--- src/rtl/updown_mod_counter.sv ---
// Parametrised up/down modulo counter with enable, clear, load, wrap/saturate mode,
// a registered terminal-count pulse and a sticky boundary-event flag.
module updown_mod_counter #(
    parameter int unsigned WIDTH    = 8,
    parameter int unsigned MAX_VAL  = 2**WIDTH - 1,
    parameter int unsigned RST_VAL  = 0,
    parameter bit          SATURATE = 1'b0
) (
    input  logic             i_clk,
    input  logic             i_rst,
    input  logic             i_en,
    input  logic             i_up_dn,
    input  logic             i_clr,
    input  logic             i_load,
    input  logic [WIDTH-1:0] i_load_val,
    input  logic             i_ovf_clr,
    output logic [WIDTH-1:0] o_count,
    output logic             o_tc,
    output logic             o_ovf
);

    localparam logic [WIDTH-1:0] MaxC  = WIDTH'(MAX_VAL);
    localparam logic [WIDTH-1:0] RstC  = WIDTH'(RST_VAL);
    localparam logic [WIDTH-1:0] OneC  = WIDTH'(1);
    localparam logic [WIDTH-1:0] ZeroC = '0;

    logic [WIDTH-1:0] r_count;
    logic             r_tc;
    logic             r_ovf;

    logic [WIDTH-1:0] w_count_d;
    logic             w_tc_d;
    logic             w_ovf_d;
    logic             w_event;
    logic             w_at_max;
    logic             w_at_zero;
    logic [WIDTH-1:0] w_load_clamped;

    assign w_at_max       = (r_count == MaxC);
    assign w_at_zero      = (r_count == ZeroC);
    assign w_load_clamped = (i_load_val > MaxC) ? MaxC : i_load_val;

    // Priority clr > load > en; only an enabled step at a boundary is an event.
    always_comb begin
        w_count_d = r_count;
        w_event   = 1'b0;
        if (i_clr) begin
            w_count_d = RstC;
        end else if (i_load) begin
            w_count_d = w_load_clamped;
        end else if (i_en) begin
            if (i_up_dn) begin
                if (w_at_max) begin
                    w_event   = 1'b1;
                    w_count_d = SATURATE ? MaxC : ZeroC;
                end else begin
                    w_count_d = r_count + OneC;
                end
            end else begin
                if (w_at_zero) begin
                    w_event   = 1'b1;
                    w_count_d = SATURATE ? ZeroC : MaxC;
                end else begin
                    w_count_d = r_count - OneC;
                end
            end
        end
    end

    assign w_tc_d = w_event;

    // Set wins over a same-edge clear.
    always_comb begin
        w_ovf_d = r_ovf;
        if (w_event) begin
            w_ovf_d = 1'b1;
        end else if (i_ovf_clr) begin
            w_ovf_d = 1'b0;
        end
    end

    always_ff @(posedge i_clk) begin
        if (i_rst) begin
            r_count <= RstC;
            r_tc    <= 1'b0;
            r_ovf   <= 1'b0;
        end else begin
            r_count <= w_count_d;
            r_tc    <= w_tc_d;
            r_ovf   <= w_ovf_d;
        end
    end

    assign o_count = r_count;
    assign o_tc    = r_tc;
    assign o_ovf   = r_ovf;

endmodule

--- config.mk ---
export PLATFORM = asap7
export DESIGN_NAME = updown_mod_counter
export DESIGN_NICKNAME = d
export VERILOG_FILES = /design/src/rtl/updown_mod_counter.sv
export SDC_FILE = /design/constraint.sdc
export NUM_CORES = 1
export LEC_CHECK = 0
export BUFFER_PORTS_ARGS = -buffer_cell BUFx3_ASAP7_75t_R
export CORE_MARGIN = 0.75
export CORE_UTILIZATION = 47
export CORNER = WC
export CTS_BUF_LIST = BUFx16f_ASAP7_75t_R
export CTS_CLUSTER_SIZE = 14
export DETAILED_ROUTE_END_ITERATION = 7
export GPL_TIMING_DRIVEN = 0
export MAX_ROUTING_LAYER = M5
export PLACE_DENSITY = 0.8
export SYNTH_ARGS = -nofsm -noshare
export SYNTH_HDL_FRONTEND = slang
export SYNTH_SLANG_ARGS = --single-unit
export TNS_END_PERCENT = 1
--- constraint.sdc ---
# times in ps, capacitances in fF
create_clock -name i_clk -period 333 [get_ports i_clk]
set_input_delay 16.65 -clock i_clk [delete_from_list [all_inputs] [get_ports i_clk]]
set_output_delay 16.65 -clock i_clk [all_outputs]
set_load 1 [all_outputs]
==> flow_metrics.tcl, run 1 <==
set metrics [dict create \
    floorplan.initialDensity_pct 50.66 \
    power.share.switching_pct 21.26 \
    power_uw 118.4 \
    global_placement_routability_congestion 0.5095 \
    net_count_after_synthesis 111 \
    rows 17 \
    design.core.area_um2 22.31 \
    post_route_cells_drive_above_1_share_pct 50.39 \
    signal_arrival_time_at_the_worst_endpoint_ps 387 \
    dieArea_um2 41.00 \
    seq_power_share_pct 26.3 \
    unrepaired_setup_endpoints_after_global_routing "yes" \
    drt-initial-drc-count 15 \
    post_cts_hold_buffer_count 0 \
    layoutNonFillerInstCount 163 \
    comb_power_share_pct 20.0 \
    globalRouteTotalUtil_pct 9.762 \
    dpl_worst_slack_ps -57.48 \
    clock_power_share_pct 53.7 \
    largest_net_degree_at_the_start_of_global_routing 11 \
    synth_seq_area_share_pct 25.81 \
    dieWidth_um 6.403 \
    grt_first_pass_wirelength_um 393 \
    final-hold-violation-count 0 \
    insertion_delay_ps 49 \
    power.switching_uw 25.19 \
    cell_area_synth_um2 11.30 \
    vias 948 \
    max_slew_margin_pct 72.72 \
    grt_use_m4_pct 2.469 \
    cellPowerDensity_mw_per_mm2 7487 \
    max_cap_violations 0 \
    hpwl_reported_at_the_end_of_detailed_placement_um 158.2 \
    cts.sink_count 10 \
    finalClockSkew_ps 1.849 \
    drt.antenna.violating_nets 0 \
    first_global_vias 1002 \
    die_h_um 6.403 \
    hold_class "input port to flop" \
    final-setup-viol-count 8 \
    final_period_minus_worst_setup_slack_ps 355.6 \
    io_buffer_count 23 \
    cts.clk_slew.worst_paths_ps 12 \
    synthesis_to_finish_area_growth_pct 39.99 \
    layout.cells.most_common_list "BUFx3_ASAP7_75t_R (25), INVx1_ASAP7_75t_R (11), NOR2x1_ASAP7_75t_R (11)" \
    gr-max-usage-layer "M3" \
    drt_pre_antenna_iters 2 \
    routed_via_density 5.816 \
    setup_ws_final_ps -22.65 \
    finalMaxSlewViolations 0 \
    most_frequent_standard_cell_in_the_layout_excluding_fill_and_tap_cells "BUFx3_ASAP7_75t_R" \
    m3_usage_pct 15.40 \
    dp.cells 153 \
    htree_num_levels 1 \
    clockBufferDepth 2 \
    setup_tns_ps -75.28 \
    worstSetupPathType "flop to flop" \
    worstMarginPinSlew_ps 87.30 \
    route.detailed.wl_per_inst_um 1.387 \
    layout_nets 145 \
    synth_seq_cells 10 \
    intPower_uw 93.03 \
    violated_checks "setup timing" \
    route.final.wire_length_um 226 \
    required_ps 364 \
    crit_path_max_fanout 4 \
    io-pin-count 25 \
    num_antenna_cells 0 \
    post_synthesis_instance_total 96 \
    ir_worst_vdd_mv 4.109 \
    clockRootBuffer "BUFx16f_ASAP7_75t_R" \
    cts_inserted_buffers 3 \
    yosys-top-cells-area "DFFHQNx1_ASAP7_75t_R (26%), NOR2x1_ASAP7_75t_R (8.5%), AND3x1_ASAP7_75t_R (5.4%), INVx1_ASAP7_75t_R (4.6%), OR4x1_ASAP7_75t_R (4.5%)" \
    startpoint_type "flop" \
    cts_tree "built" \
    fmaxAchievable_ghz 2.812 \
    synth_cell_types 31 \
    outcome "finished, violations left" \
    power.static_leakage_nw 225.1 \
    fin_worst_hold_slack_ps 2.244 \
    post_layout_instance_area_um2 15.82 \
    postLayoutCoreUtil_pct 70.91 \
    drt_drc_violations_left 0 \
    yosys.area.top_type_share_pct 25.81 \
    gr-total-overflow 0 \
    grtUsagem2_pct 14.34 \
    final_min_period_over_clock_period_pct 106.8 \
    synth_area_per_cell_um2 0.1177 \
    ys_warn_count 1 \
    end_kind "flop" \
    filler_cell_count 106 \
    post_dp_cell_area_um2 14.30 \
    netlist.top_cell.by_area "DFFHQNx1_ASAP7_75t_R" \
]
==> area by class of cell <==
class	count	area, um^2	share of cell area [%]
Multi-Input combinational cell	64	6.751	42.67
Timing Repair Buffer	31	2.697	17.05
Tap cell	34	0.9914	6.267
Inverter	13	0.5978	3.779
Sequential cell	10	2.916	18.43
Buffer	7	0.8456	5.346
Clock inverter	1	0.05832	0.3687
Clock buffer	3	0.9623	6.083
==> layer usage <==
metal | part of all wire (%) | up-vias | wire (um)
M2 | 37 | 481 | 83
M3 | 50 | 54 | 112
M7 | 0 | - | 0
M5 | 4.9 | 0 | 11
M6 | 0 | 0 | 0
M4 | 8.0 | 16 | 18
M1 | - | 397 | -
==> final timing paths <==
check	from	endpoint	slack [ps]	cells after the start
worst max-delay path	o_count[2]	o_count[6]	-23	5
worst min register to register	o_ovf	o_ovf	94	2
worst min-delay path	i_ovf_clr	o_ovf	2	3
worst max register to register	o_count[2]	o_count[6]	-23	5
==> power groups by stage <==
stage               registers, mW  logic [mW]  clock network (mW)
finish                     0.0312      0.0237              0.0636
global route               0.0313      0.0249              0.0657
CTS                        0.0312      0.0235              0.0639
detailed placement         0.0320      0.0221                   0
global placement           0.0319      0.0220                   0
floorplan                  0.0318      0.0158                   0
==> sequential cells by signal, summed over array words and instances, names as in the netlist <==
signal   cells
o_ovf        1
o_tc         1
o_count      8
==> worst max-delay path: stages (launching register included) <==
cell and delay [ps]:
DFFHQNx1_ASAP7_75t_R 95, AND4x1_ASAP7_75t_R 63, AND3x1_ASAP7_75t_R 44, AO32x1_ASAP7_75t_R 46, AND5x1_ASAP7_75t_R 64, OR4x2_ASAP7_75t_R 27
==> cell usage after synthesis, drive strengths merged <==
master	count
AND2	4
AND3	7
AND4	4
AND5	3
AO21	2
AO22	2
AO221	1
AO32	1
AOI21	1
BUF	9
DFFHQN	10
INV	13
NAND2	2
NOR2	11
NOR3	1
OA21	4
OA211	3
OAI21	1
OR2	2
OR3	3
OR4	6
OR5	1
XNOR2	4
XOR2	1
==> cells by family after synthesis <==
kind of cell / Yosys count / share of synthesized area (%)
buffers and inverters: 22 / 14.58
flip-flops: 10 / 25.81
XOR/XNOR: 5 / 7.226
AND/OR/NAND/NOR: 44 / 37.42
AO/OA/AOI/OAI: 15 / 14.97
==> repair_timing <==
action	in CTS	in global routing
pin swaps	8	3
endpoints found under the setup margin	6	8
setup buffers	7	1
gates resized for setup	3	0
No activity file was read; power rests on OpenSTA's default activity.
==> run 2: changes to the inputs <==
GPL_TIMING_DRIVEN = 1   (was 0)
TNS_END_PERCENT = unset   (was 1)
==> run 2 against run 1 <==
Cell area up 2.9%. Combinational power up 4%. The flow still finishes with violations (setup timing). Global-route usage up 0.83 points. Sequential share of layout area down 0.53 points. Via count up 12%. Highest routed layer unchanged. Sequential power about the same. Power up 1.4%. Clock skew down 0.46 ps.
==> flow_metrics.tcl, run 2 (synthesized netlist as in run 1, its figures left out) <==
set metrics [dict create \
    cells_along_the_critical_path "AND4x1 -> AND3x1 -> AO32x1 -> AND5x1 -> OR4x2" \
    fmaxAchievable_ghz 2.848 \
    dieArea_um2 41.00 \
    hold_start "i_ovf_clr" \
    crit_slowest_cell "DFFHQNx1_ASAP7_75t_R" \
    io-pin-count 25 \
    insertion_delay_ps 49 \
    largest_reg_flops 8 \
    ff2ff_setup_slack_ps -18 \
    final-hold-violation-count 0 \
    final-seq-area_um2 2.916 \
    hold_class "input port to flop" \
    post_dp_cell_area_um2 14.46 \
    intPower_uw 93.40 \
    routed_via_density 6.192 \
    worstSetupPathType "flop to flop" \
    worstMarginPinSlew_ps 111.9 \
    fin_worst_hold_slack_ps 2.038 \
    critPathBufInv 0 \
    vias 1065 \
    synthesis_to_finish_area_growth_pct 44.12 \
    wl_m3_um 136 \
    clockRootBuffer "BUFx16f_ASAP7_75t_R" \
    dp.cells 160 \
    globalRouteTotalUtil_pct 10.60 \
    drt_drc_violations_left 0 \
    final_period_minus_worst_setup_slack_ps 351.2 \
    r2r_cells 5 \
    final-setup-viol-count 5 \
    die_h_um 6.403 \
    cts.sink_count 10 \
    setup_ws_final_ps -18.15 \
    route.final.wire_length_um 269 \
    post_cts_hold_buffer_count 0 \
    multi_input_area_um2 6.853 \
    comb_power_share_pct 20.6 \
    layout.cells.most_common_list "BUFx3_ASAP7_75t_R (28), BUFx2_ASAP7_75t_R (18), INVx1_ASAP7_75t_R (12)" \
    io_buffer_count 24 \
    cts.clk_slew.worst_paths_ps 12 \
    largest_net_degree_at_the_start_of_global_routing 14 \
    end_kind "flop" \
    post_route_cells_drive_above_1_share_pct 52.90 \
    unrepaired_setup_endpoints_after_global_routing "yes" \
    worstHoldPathCells 3 \
    drt_pre_antenna_iters 4 \
    post_layout_instance_area_um2 16.29 \
    timing.critical_path.slowest_cell_delay_ps 92 \
    clockBufferDepth 2 \
    postLayoutCoreUtil_pct 73.01 \
    floorplan.initialDensity_pct 50.66 \
    first_global_vias 989 \
    crit-reg2reg-launch "o_count[2]" \
    finalClockSkew_ps 1.391 \
    hpwl_reported_at_the_end_of_detailed_placement_um 184.6 \
    power.switching_uw 26.43 \
    startpoint_type "flop" \
    drt.antenna.violating_nets 0 \
    drt-initial-drc-count 4 \
    power_uw 120.1 \
    dpl_worst_slack_ps -20.93 \
    seq_power_share_pct 26.2 \
    timing.hold.worst_endpoint "o_ovf" \
    ir_worst_vdd_mv 4.385 \
    cellPowerDensity_mw_per_mm2 7373 \
    finalMaxSlewViolations 0 \
    dieWidth_um 6.403 \
    crit_path_max_fanout 4 \
    max_cap_violations 0 \
    max_slew_margin_pct 65.03 \
    grt_first_pass_wirelength_um 422 \
    critical-path-top-delay-family "simple AND/OR/NAND/NOR gates" \
    num_antenna_cells 0 \
    clock_power_share_pct 53.2 \
    layoutNonFillerInstCount 172 \
    layout_nets 154 \
    signal_arrival_time_at_the_worst_endpoint_ps 382 \
    final_min_period_over_clock_period_pct 105.5 \
    power.share.switching_pct 22.01 \
    htree_num_levels 1 \
    setup_tns_ps -43.15 \
    global_placement_routability_congestion 0.5230 \
    filler_cell_count 124 \
    critical_path.reg2reg.endpoint "o_count[6]" \
    required_ps 364 \
    route.detailed.wl_per_inst_um 1.564 \
    m2_wire_length_um 90 \
    outcome "finished, violations left" \
    cts_inserted_buffers 3 \
    dr_wl_m4_um 32 \
    gr-total-overflow 0 \
    violated_checks "setup timing" \
    power.static_leakage_nw 233.5 \
    design.core.area_um2 22.31 \
    rows 17 \
    most_frequent_standard_cell_in_the_layout_excluding_fill_and_tap_cells "BUFx3_ASAP7_75t_R" \
    cts_tree "built" \
]
==> run 2: cell type report <==
type / count / area share [%]
Multi-Input combinational cell: 64 / 42.08
Clock buffer: 3 / 5.909
Timing Repair Buffer: 47 / 23.99
Clock inverter: 1 / 0.3581
Tap cell: 34 / 6.088
Inverter: 13 / 3.671
Sequential cell: 10 / 17.91
==> run 2: layer usage <==
layer / global-route usage (%) / part of all wire (%) / vias up
M1: - / - / 415
M2: 15.31 / 33 / 543
M3: 17.51 / 51 / 91
M4: 3.086 / 12 / 16
M5: 3.408 / 3.3 / 0
M6: - / 0 / 0
M7: - / 0 / -
==> run 2: how the worst max path moves through the flow <==
stage                from         end  slack, ps  cells past startpoint
6_report       o_count[2]  o_count[6]        -18                      5
3_3_place_gp   o_count[0]  o_count[1]        -17                      6
4_1_cts        o_count[2]  o_count[6]        -12                      5
5_1_grt        o_count[2]  o_count[6]        -27                      5
2_1_floorplan  o_count[2]  o_count[7]        -44                      6
3_5_place_dp   o_count[0]  o_count[1]        -21                      6
==> run 2: worst register-to-register path, stage by stage (launching register included) <==
cell and delay (ps):
DFFHQNx1_ASAP7_75t_R 92, AND4x1_ASAP7_75t_R 64, AND3x1_ASAP7_75t_R 46, AO32x1_ASAP7_75t_R 46
AND5x1_ASAP7_75t_R 58, OR4x2_ASAP7_75t_R 28
==> run 2: power groups by stage <==
stage	combinational, mW	clock (mW)	sequential [mW]
after floorplan	0.0159	0	0.0318
after global placement	0.0223	0	0.0318
after detailed placement	0.0226	0	0.0319
after CTS	0.0235	0.0639	0.0314
after global routing	0.0258	0.0655	0.0315
final	0.0247	0.0639	0.0315
==> run 2: timing repair <==
item	in CTS	in global routing
hold endpoints to repair	0	0
setup buffers	4	4
pin swaps	7	6
setup endpoints to repair	5	9
gates resized for setup	1	5
==> run 3: changes to the inputs <==
CORE_ASPECT_RATIO = 0.75   (was unset)
CTS_BUF_LIST = BUFx4_ASAP7_75t_R BUFx8_ASAP7_75t_R BUFx16f_ASAP7_75t_R   (was BUFx16f_ASAP7_75t_R)
==> run 3 against run 2 <==
Critical endpoint is now o_count[1]. Combinational power shrank 4%. Critical path depth grew 1. The run still ends with setup timing unresolved. Sequential power shrank 2%. Sequential share of layout area grew 1.4 points. Largest cell class unchanged. Count of clock-buffer cells in the layout is the same. Non-clock buffer count shrank 2. Core utilization shrank 6.5 points. Register-to-register slack gained 4 ps.
==> flow_metrics.tcl, run 3 (synthesized netlist as in run 1, its figures left out) <==
set metrics [dict create \
    layout_nets 152 \
    worstSetupPathType "flop to flop" \
    intPower_uw 56.13 \
    layoutNonFillerInstCount 165 \
    signal_arrival_time_at_the_worst_endpoint_ps 398 \
    num_antenna_cells 0 \
    outcome "finished, violations left" \
    critical_path.reg2reg.endpoint "o_count[1]" \
    htree_num_levels 1 \
    dp.cells 157 \
    crit-reg2reg-launch "o_count[0]" \
    drt-initial-drc-count 14 \
    wl_m3_um 102 \
    cts_tree "built" \
    crit_path_max_fanout 5 \
    unrepaired_setup_endpoints_after_global_routing "yes" \
    largest_reg_flops 8 \
    floorplan.initialDensity_pct 49.68 \
    cts.sink_count 10 \
    rows 15 \
    design.core.area_um2 22.74 \
    dpl_worst_slack_ps -28.38 \
    largest_net_degree_at_the_start_of_global_routing 14 \
    filler_cell_count 144 \
    comb_power_share_pct 30.9 \
    finalMaxSlewViolations 0 \
    io_buffer_count 24 \
    cts_inserted_buffers 3 \
    grt_first_pass_wirelength_um 380 \
    setup_tns_ps -37.00 \
    startpoint_type "flop" \
    seq_power_share_pct 40.4 \
    clockRootBuffer "BUFx4_ASAP7_75t_R" \
    required_ps 383 \
    violated_checks "setup timing" \
    crit_slowest_cell "DFFHQNx1_ASAP7_75t_R" \
    clockBufferDepth 2 \
    cts.clk_slew.worst_paths_ps 22 \
    timing.critical_path.slowest_cell_delay_ps 97 \
    synthesis_to_finish_area_growth_pct 33.93 \
    gr-total-overflow 0 \
    post_layout_instance_area_um2 15.13 \
    first_global_vias 991 \
    fmaxAchievable_ghz 2.877 \
    finalClockSkew_ps 1.918 \
    setup.worst_path.start "o_count[0]" \
    most_frequent_standard_cell_in_the_layout_excluding_fill_and_tap_cells "BUFx3_ASAP7_75t_R" \
    globalRouteTotalUtil_pct 9.231 \
    die_h_um 5.746 \
    final-hold-violation-count 0 \
    route.final.wire_length_um 225 \
    final_period_minus_worst_setup_slack_ps 347.6 \
    m2_wire_length_um 94 \
    post_dp_cell_area_um2 14.43 \
    max_cap_violations 0 \
    drt.antenna.violating_nets 0 \
    worstMarginPinSlew_ps 109.2 \
    hpwl_reported_at_the_end_of_detailed_placement_um 176.2 \
    insertion_delay_ps 67 \
    end_kind "flop" \
    dieArea_um2 41.15 \
    max_slew_margin_pct 65.86 \
    ff2ff_setup_slack_ps -15 \
    final-setup-viol-count 3 \
    cellPowerDensity_mw_per_mm2 5056 \
    dr_wl_m4_um 22 \
    layout.cells.most_common_list "BUFx3_ASAP7_75t_R (30), BUFx2_ASAP7_75t_R (15), INVx1_ASAP7_75t_R (12)" \
    r2r_cells 6 \
    routed_via_density 6.048 \
    power.switching_uw 20.19 \
    fin_worst_hold_slack_ps 14.63 \
    hold_class "input port to flop" \
    clock_power_share_pct 28.7 \
    cells_along_the_critical_path "BUFx3 -> XOR2x2 -> AND2x2 -> XNOR2x2 -> NAND2x1 -> OA211x2" \
    setup_ws_final_ps -14.60 \
    vias 998 \
    power.static_leakage_nw 207.3 \
    route.detailed.wl_per_inst_um 1.364 \
    final_min_period_over_clock_period_pct 104.4 \
    ir_worst_vdd_mv 2.950 \
    power.share.switching_pct 26.38 \
    global_placement_routability_congestion 0.5322 \
    io-pin-count 25 \
    drt_pre_antenna_iters 2 \
    drt_drc_violations_left 0 \
    post_route_cells_drive_above_1_share_pct 51.11 \
    worst_setup_path_endpoint "o_count[1]" \
    dieWidth_um 7.161 \
]
-- run 3: changes by cell type in the layout (fill, tap and decap cells not counted) --
cell and delta:
BUFx16f_ASAP7_75t_R -3, AND3x4_ASAP7_75t_R -1, BUFx2_ASAP7_75t_R -3, BUFx6f_ASAP7_75t_R -1, BUFx3_ASAP7_75t_R +2, BUFx4_ASAP7_75t_R +3, AND3x1_ASAP7_75t_R +1, INVx3_ASAP7_75t_R -1
-- run 3: worst min-delay path by stage --
stage / to / cells after the start / startpoint / slack, ps
after floorplan: o_ovf / 2 / i_ovf_clr / 31
after global placement: o_ovf / 3 / i_ovf_clr / 53
after detailed placement: o_ovf / 3 / i_ovf_clr / 55
after CTS: o_count[5] / 3 / i_load_val[5] / 14
after global routing: o_count[5] / 3 / i_load_val[5] / 15
final: o_ovf / 4 / i_rst / 15
-- run 3: critical path: cells and delay by family, from the launching register on --
kind	cells	cell delay [ps]
and+or+nand+nor	2	43
DFF	1	97
AOI/OAI and AO/OA	1	42
xor gates and xnor gates	2	102
buffers and inverters	1	46
-- run 3: final cells by class --
cell class / count / area (um^2) / share of cell area (%)
Clock buffer: 3 / 0.3062 / 2.023
Timing Repair Buffer: 45 / 3.718 / 24.57
Multi-Input combinational cell: 64 / 6.736 / 44.51
Sequential cell: 10 / 2.916 / 19.27
Tap cell: 30 / 0.8748 / 5.780
Inverter: 13 / 0.5832 / 3.854
-- run 3: routing by layer --
metal  up-vias  part of all wire, %  global-route usage, %
M7           -                    0                      -
M6           0                    0                      -
M5           0                  2.7                  1.682
M4          12                  9.8                  3.531
M3          60                   45                  14.25
M2         517                   42                  14.99
M1         409                    -                      -
-- run 3: stage by stage --
stage          power, mW  util [%]
6_report         0.07652     66.54
2_1_floorplan    0.04767         -
3_3_place_gp     0.05444     63.46
4_1_cts          0.07624     65.83
3_5_place_dp     0.05474     63.46
5_1_grt          0.07942     66.54
-- run 3: timing repair --
item | in CTS | in global routing
hold endpoints to repair | 2 | 0
cloned | 0 | 0
setup endpoints to repair | 6 | 8
pin swaps | 8 | 4
resized for setup | 1 | 1
setup buffers | 0 | 2
hold buffers | 3 | 0
-- run 3: power by group through the flow --
stage | sequential (mW) | combinational [mW] | clock [mW]
3_5_place_dp | 0.0318 | 0.0229 | 0
3_3_place_gp | 0.0318 | 0.0226 | 0
5_1_grt | 0.0310 | 0.0248 | 0.0236
4_1_cts | 0.0309 | 0.0234 | 0.0219
6_report | 0.0309 | 0.0237 | 0.0219
2_1_floorplan | 0.0318 | 0.0159 | 0
